==> src/rtl/fetch_stage.sv <==
// Instruction-fetch stage of the mips32 core: program counter, instruction-memory
// addressing and the IF/ID pipeline register with stall and redirect handling.
module fetch_stage #(
  parameter logic [31:0] RESET_PC    = 32'h0000_0000,
  parameter int unsigned IMEM_ADDR_W = 14,
  parameter logic [31:0] NOP_WORD    = 32'h0000_0000
) (
  input  logic                   clk,
  input  logic                   rst,
  input  logic                   stall,
  input  logic                   redirect,
  input  logic [31:0]            redirect_target,
  input  logic [31:0]            imem_data,
  output logic [IMEM_ADDR_W-1:0] imem_addr,
  output logic [31:0]            pc_if,
  output logic [31:0]            nextpc_id,
  output logic [31:0]            instruction_id,
  output logic                   valid_id,
  output logic [31:0]            fetch_count
);

  logic [31:0] pc_q, pc_d;
  logic [31:0] if_id_instr_q, if_id_instr_d;
  logic [31:0] if_id_nextpc_q, if_id_nextpc_d;
  logic        if_id_valid_q, if_id_valid_d;
  logic [31:0] fetch_count_q, fetch_count_d;
  logic [31:0] pc_plus4;

  // Wraps modulo 2^32 so the top word of the address space falls through to 0.
  assign pc_plus4 = pc_q + 32'd4;

  // Next-state selection: redirect beats stall, stall beats sequential fetch.
  always_comb begin
    pc_d           = pc_q;
    if_id_instr_d  = if_id_instr_q;
    if_id_nextpc_d = if_id_nextpc_q;
    if_id_valid_d  = if_id_valid_q;
    fetch_count_d  = fetch_count_q;
    if (redirect) begin
      // The word fetched this cycle is dropped; no delay slot.
      pc_d           = {redirect_target[31:2], 2'b00};
      if_id_instr_d  = NOP_WORD;
      if_id_nextpc_d = 32'd0;
      if_id_valid_d  = 1'b0;
    end else if (!stall) begin
      pc_d           = pc_plus4;
      if_id_instr_d  = imem_data;
      if_id_nextpc_d = pc_plus4;
      if_id_valid_d  = 1'b1;
      fetch_count_d  = fetch_count_q + 32'd1;
    end
  end

  // PC and IF/ID state with asynchronous reset into a bubble.
  always_ff @(posedge clk or posedge rst) begin
    if (rst) begin
      pc_q           <= RESET_PC;
      if_id_instr_q  <= NOP_WORD;
      if_id_nextpc_q <= 32'd0;
      if_id_valid_q  <= 1'b0;
      fetch_count_q  <= 32'd0;
    end else begin
      pc_q           <= pc_d;
      if_id_instr_q  <= if_id_instr_d;
      if_id_nextpc_q <= if_id_nextpc_d;
      if_id_valid_q  <= if_id_valid_d;
      fetch_count_q  <= fetch_count_d;
    end
  end

  assign imem_addr      = pc_q[IMEM_ADDR_W+1:2];
  assign pc_if          = pc_q;
  assign nextpc_id      = if_id_nextpc_q;
  assign instruction_id = if_id_instr_q;
  assign valid_id       = if_id_valid_q;
  assign fetch_count    = fetch_count_q;

endmodule

==> config.mk <==
export PLATFORM = ihp-sg13g2
export DESIGN_NAME = fetch_stage
export DESIGN_NICKNAME = d
export VERILOG_FILES = /design/src/rtl/fetch_stage.sv
export SDC_FILE = /design/constraint.sdc
export NUM_CORES = 1
export LEC_CHECK = 0
export BUFFER_PORTS_ARGS = -buffer_cell sg13g2_buf_4
export CAP_MARGIN = 20
export CORE_MARGIN = 20
export CORE_UTILIZATION = 52
export CTS_CLUSTER_SIZE = 5
export DETAILED_ROUTE_END_ITERATION = 8
export PLACE_DENSITY = 0.94
export SKIP_LAST_GASP = 1
export SLEW_MARGIN = 20
export SYNTH_ARGS = -nofsm -noshare
export SYNTH_HDL_FRONTEND = slang
export SYNTH_SLANG_ARGS = --single-unit
==> constraint.sdc <==
create_clock -name clk -period 3.7 [get_ports clk]
set_input_delay 0.37 -clock clk [delete_from_list [all_inputs] [get_ports clk]]
set_output_delay 0.37 -clock clk [all_outputs]
set_load 0.005 [all_outputs]
==> results of run 1 <==
-- per-stage QoR --
step	worst slack, ns	cell area (um2)
after global placement	1.744	14260
after CTS	1.674	15780
after global routing	1.510	15780
after detailed placement	1.722	14260
after floorplan	0.9665	11340
final	1.679	15780
-- cell families (layout without fill, tap and decap cells) --
| logic type | Yosys count | after routing |
|---|---|---|
| AO/OA/AOI/OAI | 110 | 110 |
| XOR/XNOR | 86 | 86 |
| buffers and inverters | 87 | 343 |
| flip-flops | 126 | 126 |
| multiplexers | 3 | 3 |
| other | 1 | 2 |
| AND/OR/NAND/NOR | 252 | 252 |
-- cell usage after synthesis --
library cell / number
mux2_1: 3
xor2_1: 39
nand2b_1: 2
xnor2_1: 47
nor4_2: 2
buf_1: 57
buf_2: 12
nor2b_1: 2
and3_1: 8
and2_1: 6
buf_8: 2
tielo: 1
nand4_1: 27
nor4_1: 6
nand3_1: 23
nor3_1: 12
nand2_1: 126
nor2_1: 26
o21ai_1: 47
dfrbpq_1: 126
inv_1: 15
nand3b_1: 1
buf_4: 1
and4_1: 8
nor2_2: 1
or3_1: 1
a21oi_1: 61
or2_1: 1
a221oi_1: 2
-- metal layers --
layer	share of wire, %	vias to the layer above
Metal5	0	-
Metal4	3.1	0
Metal3	42	133
Metal2	55	2514
Metal1	-	2824
-- cell type report --
cell class	instances	share of cell area (%)
Multi-Input combinational cell	451	28.45
Clock inverter	2	0.06900
Timing Repair Buffer	277	22.22
Tie cell	2	0.09200
Sequential cell	126	39.12
Clock buffer	49	9.533
Inverter	15	0.5175
-- registers in the layout, summed over array words and instances, names as in the netlist --
name and count:
fetch_count 32, instruction_id 32, nextpc_id 31, pc_if 30, valid_id 1
-- critical path: stages (launching register included) --
cell	delay, ns
dfrbpq_1	0.29
nand4_1	0.35
nor3_1	0.41
buf_1	0.25
buf_1	0.21
nand4_1	0.18
xor2_1	0.13
o21ai_1	0.08
-- where the power goes --
group | switching [mW] | internal [mW] | total, mW
logic | 0.153 | 0.209 | 0.362
clock network | 0.505 | 1.28 | 1.79
registers | 0.0723 | 1.96 | 2.03
-- final timing paths --
path	start	end
min in group asynchronous	rst	pc_if[24]
worst max-delay path	pc_if[3]	pc_if[19]
max in group asynchronous	rst	instruction_id[25]
worst min register to register	fetch_count[31]	fetch_count[31]
worst min-delay path	redirect_target[31]	pc_if[31]
worst max register to register	pc_if[3]	pc_if[19]
==> impl_metrics.py, run 1 <==
metrics = {
    "outcome": {
        "outcome": "finished with violations",
        "failed_checks": "fanout limit",
    },
    "cts": {
        "cts_buffers": 49,
        "clk_pin_slew_ns": 0.02,
        "cts_setup_buffers": 0,
        "cts_tree": "done",
        "htree_num_levels": 5,
        "clk_path_buf_depth": 3,
        "cts_num_sinks": 126,
        "cts_resized": 0,
        "clk_latency_ns": 0.36,
        "cts-hold-fix-buffers": 0,
        "clock-root-buffer": "buf_8",
    },
    "cells_and_area": {
        "final_cells": 922,
        "utilization_pct": 74.54,
        "nNetsFinal": 990,
        "antenna_cells": 0,
        "drive_gt1_share_pct": 27.98,
        "nFillCells": 869,
        "regArea_um2": 6173,
        "synthToLayoutAreaGrowth_pct": 39.20,
        "multiInputGateArea_um2": 4489,
        "mostFrequentLayoutCell": "buf_4",
        "layout_common_cells": "buf_4, nand2_1, dfrbpq_1",
    },
    "detailed_routing": {
        "vias": 5471,
        "ant_nets": 0,
        "wirelength_mm": 26.88,
        "initialDrtViolationCount": 381,
        "route.detailed.wl_per_inst_um": 29.16,
        "wl_metal4_um": 820,
        "routed_via_density": 5.934,
        "first_pass_iters": 4,
        "wl_metal3_mm": 11.32,
        "drc": 0,
        "wl_metal2_mm": 14.75,
    },
    "synth": {
        "synth_comb_area_leader": "simple AND/OR/NAND/NOR gates",
        "synth_top_area_share_pct": 54.46,
        "synthXorXnorAreaFrac_pct": 11.01,
        "ys_types": 29,
        "synthCells": 665,
        "synth_compound_area_share_pct": 8.900,
        "ys_warn_count": 1,
        "yosysSeqAreaShare_pct": 54.46,
        "synthMuxAreaShare_pct": 0.4802,
        "yosys.area.top_type": "dfrbpq_1",
        "synth_area_leaders": "dfrbpq_1, nand2_1, xnor2_1, xor2_1, a21oi_1",
        "syn-cell-area_um2": 11330,
        "synth-simple-area-share_pct": 19.21,
        "avgSynthCellArea_um2": 17.04,
        "synth-seq-cells": 126,
    },
    "die": {
        "start_util_pct": 53.55,
        "dieArea_um2": 35210,
        "die_w_um": 187.6,
        "nWellTaps": 0,
        "die_h_um": 187.6,
        "std_cell_rows": 38,
        "io_pins": 211,
        "core_um2": 21170,
    },
    "run": {
        "maxCapViolations": 0,
    },
    "worst_setup_path": {
        "arrival_ns": 2.25,
        "r2r_slack_ns": 1.68,
        "crit_path_start_kind": "register",
        "reg2regPathDepth": 7,
        "worstPathMaxFanout": 8,
        "path_class": "register to register",
        "crit_path_end_kind": "register",
        "cp.required_ns": 3.93,
    },
    "global_routing": {
        "antenna_found_initial": 0,
        "grt_first_pass_wirelength_mm": 40.85,
        "track_usage_pct": 10.15,
        "grt.busiest_layer": "Metal2",
        "metal4_usage_pct": 0.06305,
        "grt_use_metal2_pct": 27.19,
        "overflow": 0,
        "grt_use_metal3_pct": 14.82,
        "first_global_vias": 5556,
        "grt_max_degree": 17,
    },
    "hold_path": {
        "hold_path_class": "primary input to register",
        "holdPathStages": 3,
    },
    "timing": {
        "slew_viol_final": 0,
        "finalSetupViolCount": 0,
        "finClkSkew_ns": 0.005198,
        "drv_fanout": 1,
        "hold_slack_ns": 0.1713,
        "hold_viol": 0,
        "tns_ns": 0,
        "tightest_slew_ns": 0.4055,
        "relSlewSlack_pct": 83.83,
        "finalCritPeriodShare_pct": 54.63,
        "fmax_mhz": 494.7,
        "rsz0062_at_grt": "false",
        "period_minus_slack_ns": 2.021,
    },
    "power": {
        "leakagePower_nw": 484.7,
        "power_density_nw_per_um2": 265.0,
        "p_total_mw": 4.181,
        "ir_worst_vdd_mv": 4.142,
    },
    "placement": {
        "placed_cells": 871,
        "place_congestion": 0.6006,
        "io_buffers": 206,
        "dpl.hpwl_mm": 20.92,
    },
}
Power figures use the tool's default switching activity.
==> run 2, diff against run 1 <==
CORE_UTILIZATION = 47   (was 52)
PLACE_DENSITY = 0.9   (was 0.94)
clock period = 1.7 ns   (was 3.7 ns; I/O delays follow)
==> impl_metrics.py, run 2 (same netlist as run 1, synthesis figures left out) <==
metrics = {
    "outcome": {
        "outcome": "finished with violations",
        "failed_checks": "fanout limit",
    },
    "timing": {
        "drv_fanout": 1,
        "tns_ns": 0,
        "relSlewSlack_pct": 85.61,
        "fmax_mhz": 643.2,
        "period_minus_slack_ns": 1.555,
        "tightest_slew_ns": 0.3608,
        "finalCritPeriodShare_pct": 91.46,
        "hold_viol": 0,
        "slew_viol_final": 0,
        "finClkSkew_ns": 0.01761,
        "rsz0062_at_grt": "false",
        "finalSetupViolCount": 0,
        "layout_setup_ws_ns": 0.1452,
    },
    "cells_and_area": {
        "final_cells": 1011,
        "drive_gt1_share_pct": 26.21,
        "antenna_cells": 0,
        "mostFrequentLayoutCell": "buf_4",
        "nNetsFinal": 1079,
        "synthToLayoutAreaGrowth_pct": 49.98,
        "nFillCells": 963,
        "layout_common_cells": "buf_4, nand2_1, dfrbpq_1",
    },
    "worst_setup_path": {
        "crit_buf_inv": 3,
        "worstPathMaxFanout": 6,
        "arrival_ns": 1.79,
        "r2r-start": "pc_if[2]",
        "path_delay_family": "simple AND/OR/NAND/NOR gates",
        "max_stage_delay_ns": 0.26,
        "cpMaxStageDelayCell": "dfrbpq_1",
        "cp.required_ns": 1.94,
        "regToRegEndpoint": "pc_if[25]",
        "r2r_slack_ns": 0.15,
        "reg2regPathDepth": 8,
        "crit_chain": "nand4_1 -> buf_2 -> nor3_1 -> buf_1 -> buf_1 -> nand4_1 -> xor2_1 -> o21ai_1",
        "path_class": "register to register",
        "crit_path_end_kind": "register",
        "crit_path_start_kind": "register",
    },
    "die": {
        "dieArea_um2": 38140,
        "std_cell_rows": 40,
        "die_w_um": 195.3,
        "start_util_pct": 48.35,
        "die_h_um": 195.3,
        "io_pins": 211,
        "nWellTaps": 0,
        "core_um2": 23440,
    },
    "detailed_routing": {
        "top_layer": "Metal4",
        "initialDrtViolationCount": 245,
        "routed_via_density": 5.774,
        "wirelength_mm": 29.56,
        "wl_metal2_mm": 16.38,
        "wl_metal4_um": 900,
        "drc": 0,
        "wl_metal3_mm": 12.28,
        "first_pass_iters": 4,
        "ant_nets": 0,
        "route.detailed.wl_per_inst_um": 29.24,
        "vias": 5838,
    },
    "cts": {
        "cts_buffers": 49,
        "clock-root-buffer": "buf_8",
        "clk_path_buf_depth": 3,
        "clk_pin_slew_ns": 0.02,
        "cts_resized": 0,
        "htree_num_levels": 5,
        "cts_num_sinks": 126,
        "clk_latency_ns": 0.37,
        "cts_tree": "done",
    },
    "hold_path": {
        "holdPathStages": 2,
        "worst_hold_path.endpoint": "nextpc_id[1]",
        "hold_path_class": "primary input to register",
        "min_from": "stall",
    },
    "placement": {
        "dp_slack_ns": 0.1782,
        "io_buffers": 206,
        "dpl.hpwl_mm": 21.28,
        "place_congestion": 0.6061,
        "placed_cells": 897,
    },
    "global_routing": {
        "grt_first_pass_wirelength_mm": 44.40,
        "grt_max_degree": 17,
        "overflow": 0,
        "track_usage_pct": 10.24,
        "first_global_vias": 5916,
        "antenna_found_initial": 0,
    },
    "power": {
        "ir_worst_vdd_mv": 13.05,
        "leakagePower_nw": 576.7,
        "power_density_nw_per_um2": 543.6,
        "p_total_mw": 9.240,
    },
    "run": {
        "maxCapViolations": 0,
    },
}
[run 2: stage by stage]
step / util [%] / instance area, um2 / hold slack (ns)
6_report: 72.52 / 17000 / 0.01822
3_5_place_dp: 61.70 / 14460 / 0.2776
3_3_place_gp: 61.70 / 14460 / 0.2789
2_1_floorplan: - / 11340 / 0.2656
5_1_grt: 72.52 / 17000 / 0.01598
4_1_cts: 72.48 / 16990 / 0.01331
[run 2: layout make-up]
cell class                 count  area [um2]  share of cell area, %
tie                            2       14.52                0.08539
clock buffer                  49        1504                  8.848
timing repair buffer         366        4725                  27.79
inverter                      15       83.46                 0.4910
sequential                   126        6173                  36.31
clock inverter                 2       10.89                0.06404
multi-input combinational    451        4489                  26.41
[run 2: power by group]
group / internal [mW] / switching, mW / total (mW)
clock network: 2.79 / 1.11 / 3.90
logic: 0.542 / 0.395 / 0.937
registers: 4.27 / 0.137 / 4.41
[run 2: worst max path at each step]
stage,start,endpoint,cells past startpoint
2_1_floorplan,rst,fetch_count[0],1
3_3_place_gp,pc_if[20],nextpc_id[30],6
3_5_place_dp,pc_if[2],pc_if[23],7
4_1_cts,pc_if[2],pc_if[23],7
5_1_grt,pc_if[2],pc_if[25],8
6_report,pc_if[2],pc_if[25],8
[run 2: worst register-to-register path: cells and delay by family (launching register included)]
kind                   cells  stage delay, ns
flip-flops                 1            0.26
buffers and inverters      3            0.47
AND/OR/NAND/NOR            3            0.47
XOR/XNOR                   1            0.14
AO/OA/AOI/OAI              1            0.08
[run 2: metal layers]
layer / GRT usage (%) / vias up
Metal5: 0 / -
Metal4: 0.06957 / 0
Metal3: 14.80 / 145
Metal2: 27.55 / 2687
Metal1: - / 3006
[run 2: repair_timing]
item                                   4_1_cts  5_1_grt
setup endpoints to repair                    0        1
setup buffers                                0        1
hold buffers                                62        0
endpoints found under the hold margin       62        0
==> run 3, diff against run 2 <==
CAP_MARGIN = 40   (was 20)
PLACE_DENSITY = 0.78   (was 0.9)
==> impl_metrics.py, run 3 (same netlist as run 1, synthesis figures left out) <==
metrics = {
    "worst_setup_path": {
        "cp-startpoint": "pc_if[17]",
        "worstPathMaxFanout": 8,
        "crit_path_end_kind": "register",
        "regToRegEndpoint": "pc_if[23]",
        "reg2regPathDepth": 7,
        "crit_buf_inv": 2,
        "endpoint": "pc_if[23]",
        "crit_path_start_kind": "register",
        "crit_chain": "nand4_1 -> nor3_1 -> buf_2 -> buf_1 -> nand4_1 -> xnor2_1 -> mux2_1",
        "path_depth": 7,
        "path_class": "register to register",
        "cp_common_cell": "nand4_1",
        "cp.required_ns": 1.95,
        "r2r_slack_ns": 0.14,
        "path_delay_family": "simple AND/OR/NAND/NOR gates",
        "max_stage_delay_ns": 0.30,
        "arrival_ns": 1.81,
        "cpMaxStageDelayCell": "nand4_1",
        "r2r-start": "pc_if[17]",
    },
    "cts": {
        "cts-hold-fix-buffers": 61,
        "cts_setup_buffers": 0,
        "cts_tree": "done",
        "cts_num_sinks": 126,
        "clk_path_buf_depth": 3,
        "cts_resized": 0,
        "cts_buffers": 49,
        "clock-root-buffer": "buf_8",
        "htree_num_levels": 5,
        "clk_latency_ns": 0.37,
        "clk_pin_slew_ns": 0.02,
    },
    "timing": {
        "fmax_mhz": 639.2,
        "hold_viol": 0,
        "tns_ns": 0,
        "rsz0062_at_grt": "false",
        "tightest_slew_ns": 0.3008,
        "slew_viol_final": 0,
        "finalSetupViolCount": 0,
        "finalCritPeriodShare_pct": 92.02,
        "drv_fanout": 1,
        "finClkSkew_ns": 0.008113,
        "relSlewSlack_pct": 88.00,
        "period_minus_slack_ns": 1.564,
        "layout_setup_ws_ns": 0.1356,
    },
    "cells_and_area": {
        "multiInputGateArea_um2": 4489,
        "nNetsFinal": 1069,
        "mostFrequentLayoutCell": "buf_4",
        "final_cells": 1001,
        "drive_gt1_share_pct": 26.37,
        "layout_common_cells": "buf_4, nand2_1, dfrbpq_1",
        "nFillCells": 962,
        "regArea_um2": 6173,
        "antenna_cells": 0,
        "synthToLayoutAreaGrowth_pct": 49.32,
    },
    "power": {
        "p_sw_share_pct": 18.25,
        "pwr-share-clk_pct": 42.4,
        "pwr-share-comb_pct": 10.1,
        "net-switching-power_mw": 1.695,
        "power_density_nw_per_um2": 548.9,
        "ir_worst_vdd_mv": 11.17,
        "leakagePower_nw": 584.6,
        "p_int_mw": 7.595,
        "seqPwrFrac_pct": 47.5,
    },
    "outcome": {
        "outcome": "finished with violations",
        "failed_checks": "fanout limit",
    },
    "placement": {
        "placed_cells": 888,
        "dp_slack_ns": 0.1320,
        "place_congestion": 0.6395,
        "io_buffers": 206,
        "dpl.hpwl_mm": 22.17,
    },
    "global_routing": {
        "antenna_found_initial": 0,
        "first_global_vias": 6209,
        "grt_first_pass_wirelength_mm": 46.90,
        "track_usage_pct": 10.80,
        "overflow": 0,
        "grt_max_degree": 17,
    },
    "hold_path": {
        "hold_path_class": "primary input to register",
    },
    "detailed_routing": {
        "route.detailed.wl_per_inst_um": 30.98,
        "drc": 0,
        "initialDrtViolationCount": 443,
        "first_pass_iters": 4,
        "ant_nets": 0,
        "routed_via_density": 6.056,
        "wirelength_mm": 31.02,
        "vias": 6062,
    },
    "die": {
        "dieArea_um2": 38140,
        "start_util_pct": 48.35,
        "nWellTaps": 0,
        "die_w_um": 195.3,
        "io_pins": 211,
        "die_h_um": 195.3,
        "std_cell_rows": 40,
        "core_um2": 23440,
    },
    "run": {
        "maxCapViolations": 0,
    },
}
==> run 3: cell types whose count changed in the layout (fill, tap and decap cells not counted), sizes merged <==
cell,before,now
buf,353,343
==> run 3: worst min-delay path by stage <==
stage | startpoint | endpoint | slack (ns) | depth (start not counted)
6_report | imem_data[31] | instruction_id[31] | 0.03 | 3
5_1_grt | imem_data[31] | instruction_id[31] | 0.01 | 3
4_1_cts | imem_data[31] | instruction_id[31] | 0.006 | 3
3_5_place_dp | fetch_count[27] | fetch_count[27] | 0.29 | 1
3_3_place_gp | fetch_count[31] | fetch_count[31] | 0.27 | 1
2_1_floorplan | redirect_target[30] | pc_if[30] | 0.27 | 2
==> run 3: per-stage QoR <==
stage | utilization (%) | instance area (um2) | hold WS (ns) | power [mW]
5_1_grt | 72.20 | 16920 | 0.01280 | 9.573
6_report | 72.20 | 16920 | 0.03178 | 9.291
3_3_place_gp | 61.42 | 14400 | 0.2736 | 5.247
4_1_cts | 72.13 | 16910 | 0.005514 | 9.286
3_5_place_dp | 61.42 | 14400 | 0.2936 | 5.272
2_1_floorplan | - | 11340 | 0.2656 | 4.744
==> run 3: final cells by class <==
type,instances,area share [%]
tie cells,2,0.08576
clock buffers,49,8.887
inverters,15,0.4931
clock inverters,2,0.06432
flip-flops and latches,126,36.47
multi-input cells,451,26.52
repair buffers,356,27.48
==> run 3: routing by layer <==
metal | global-route usage, % | wire length, um | up-vias
Metal3 | 16.21 | 13210 | 160
Metal4 | 0.1044 | 998 | 0
Metal1 | - | - | 2981
Metal5 | 0 | 0 | -
Metal2 | 28.26 | 16810 | 2921
==> run 3: worst reg2reg max path, stage delays in order, from the launching register on <==
cell      delay, ns
dfrbpq_1       0.24
nand4_1        0.30
nor3_1         0.16
buf_2          0.16
buf_1          0.18
nand4_1        0.17
xnor2_1        0.13
mux2_1         0.11
==> run 3: power groups by stage <==
stage,sequential [mW],clock [mW],combinational (mW)
final,4.41,3.94,0.940
after global routing,4.43,4.13,1.01
after CTS,4.41,3.94,0.934
after detailed placement,4.43,0,0.837
after global placement,4.43,0,0.820
after floorplan,4.41,0,0.337
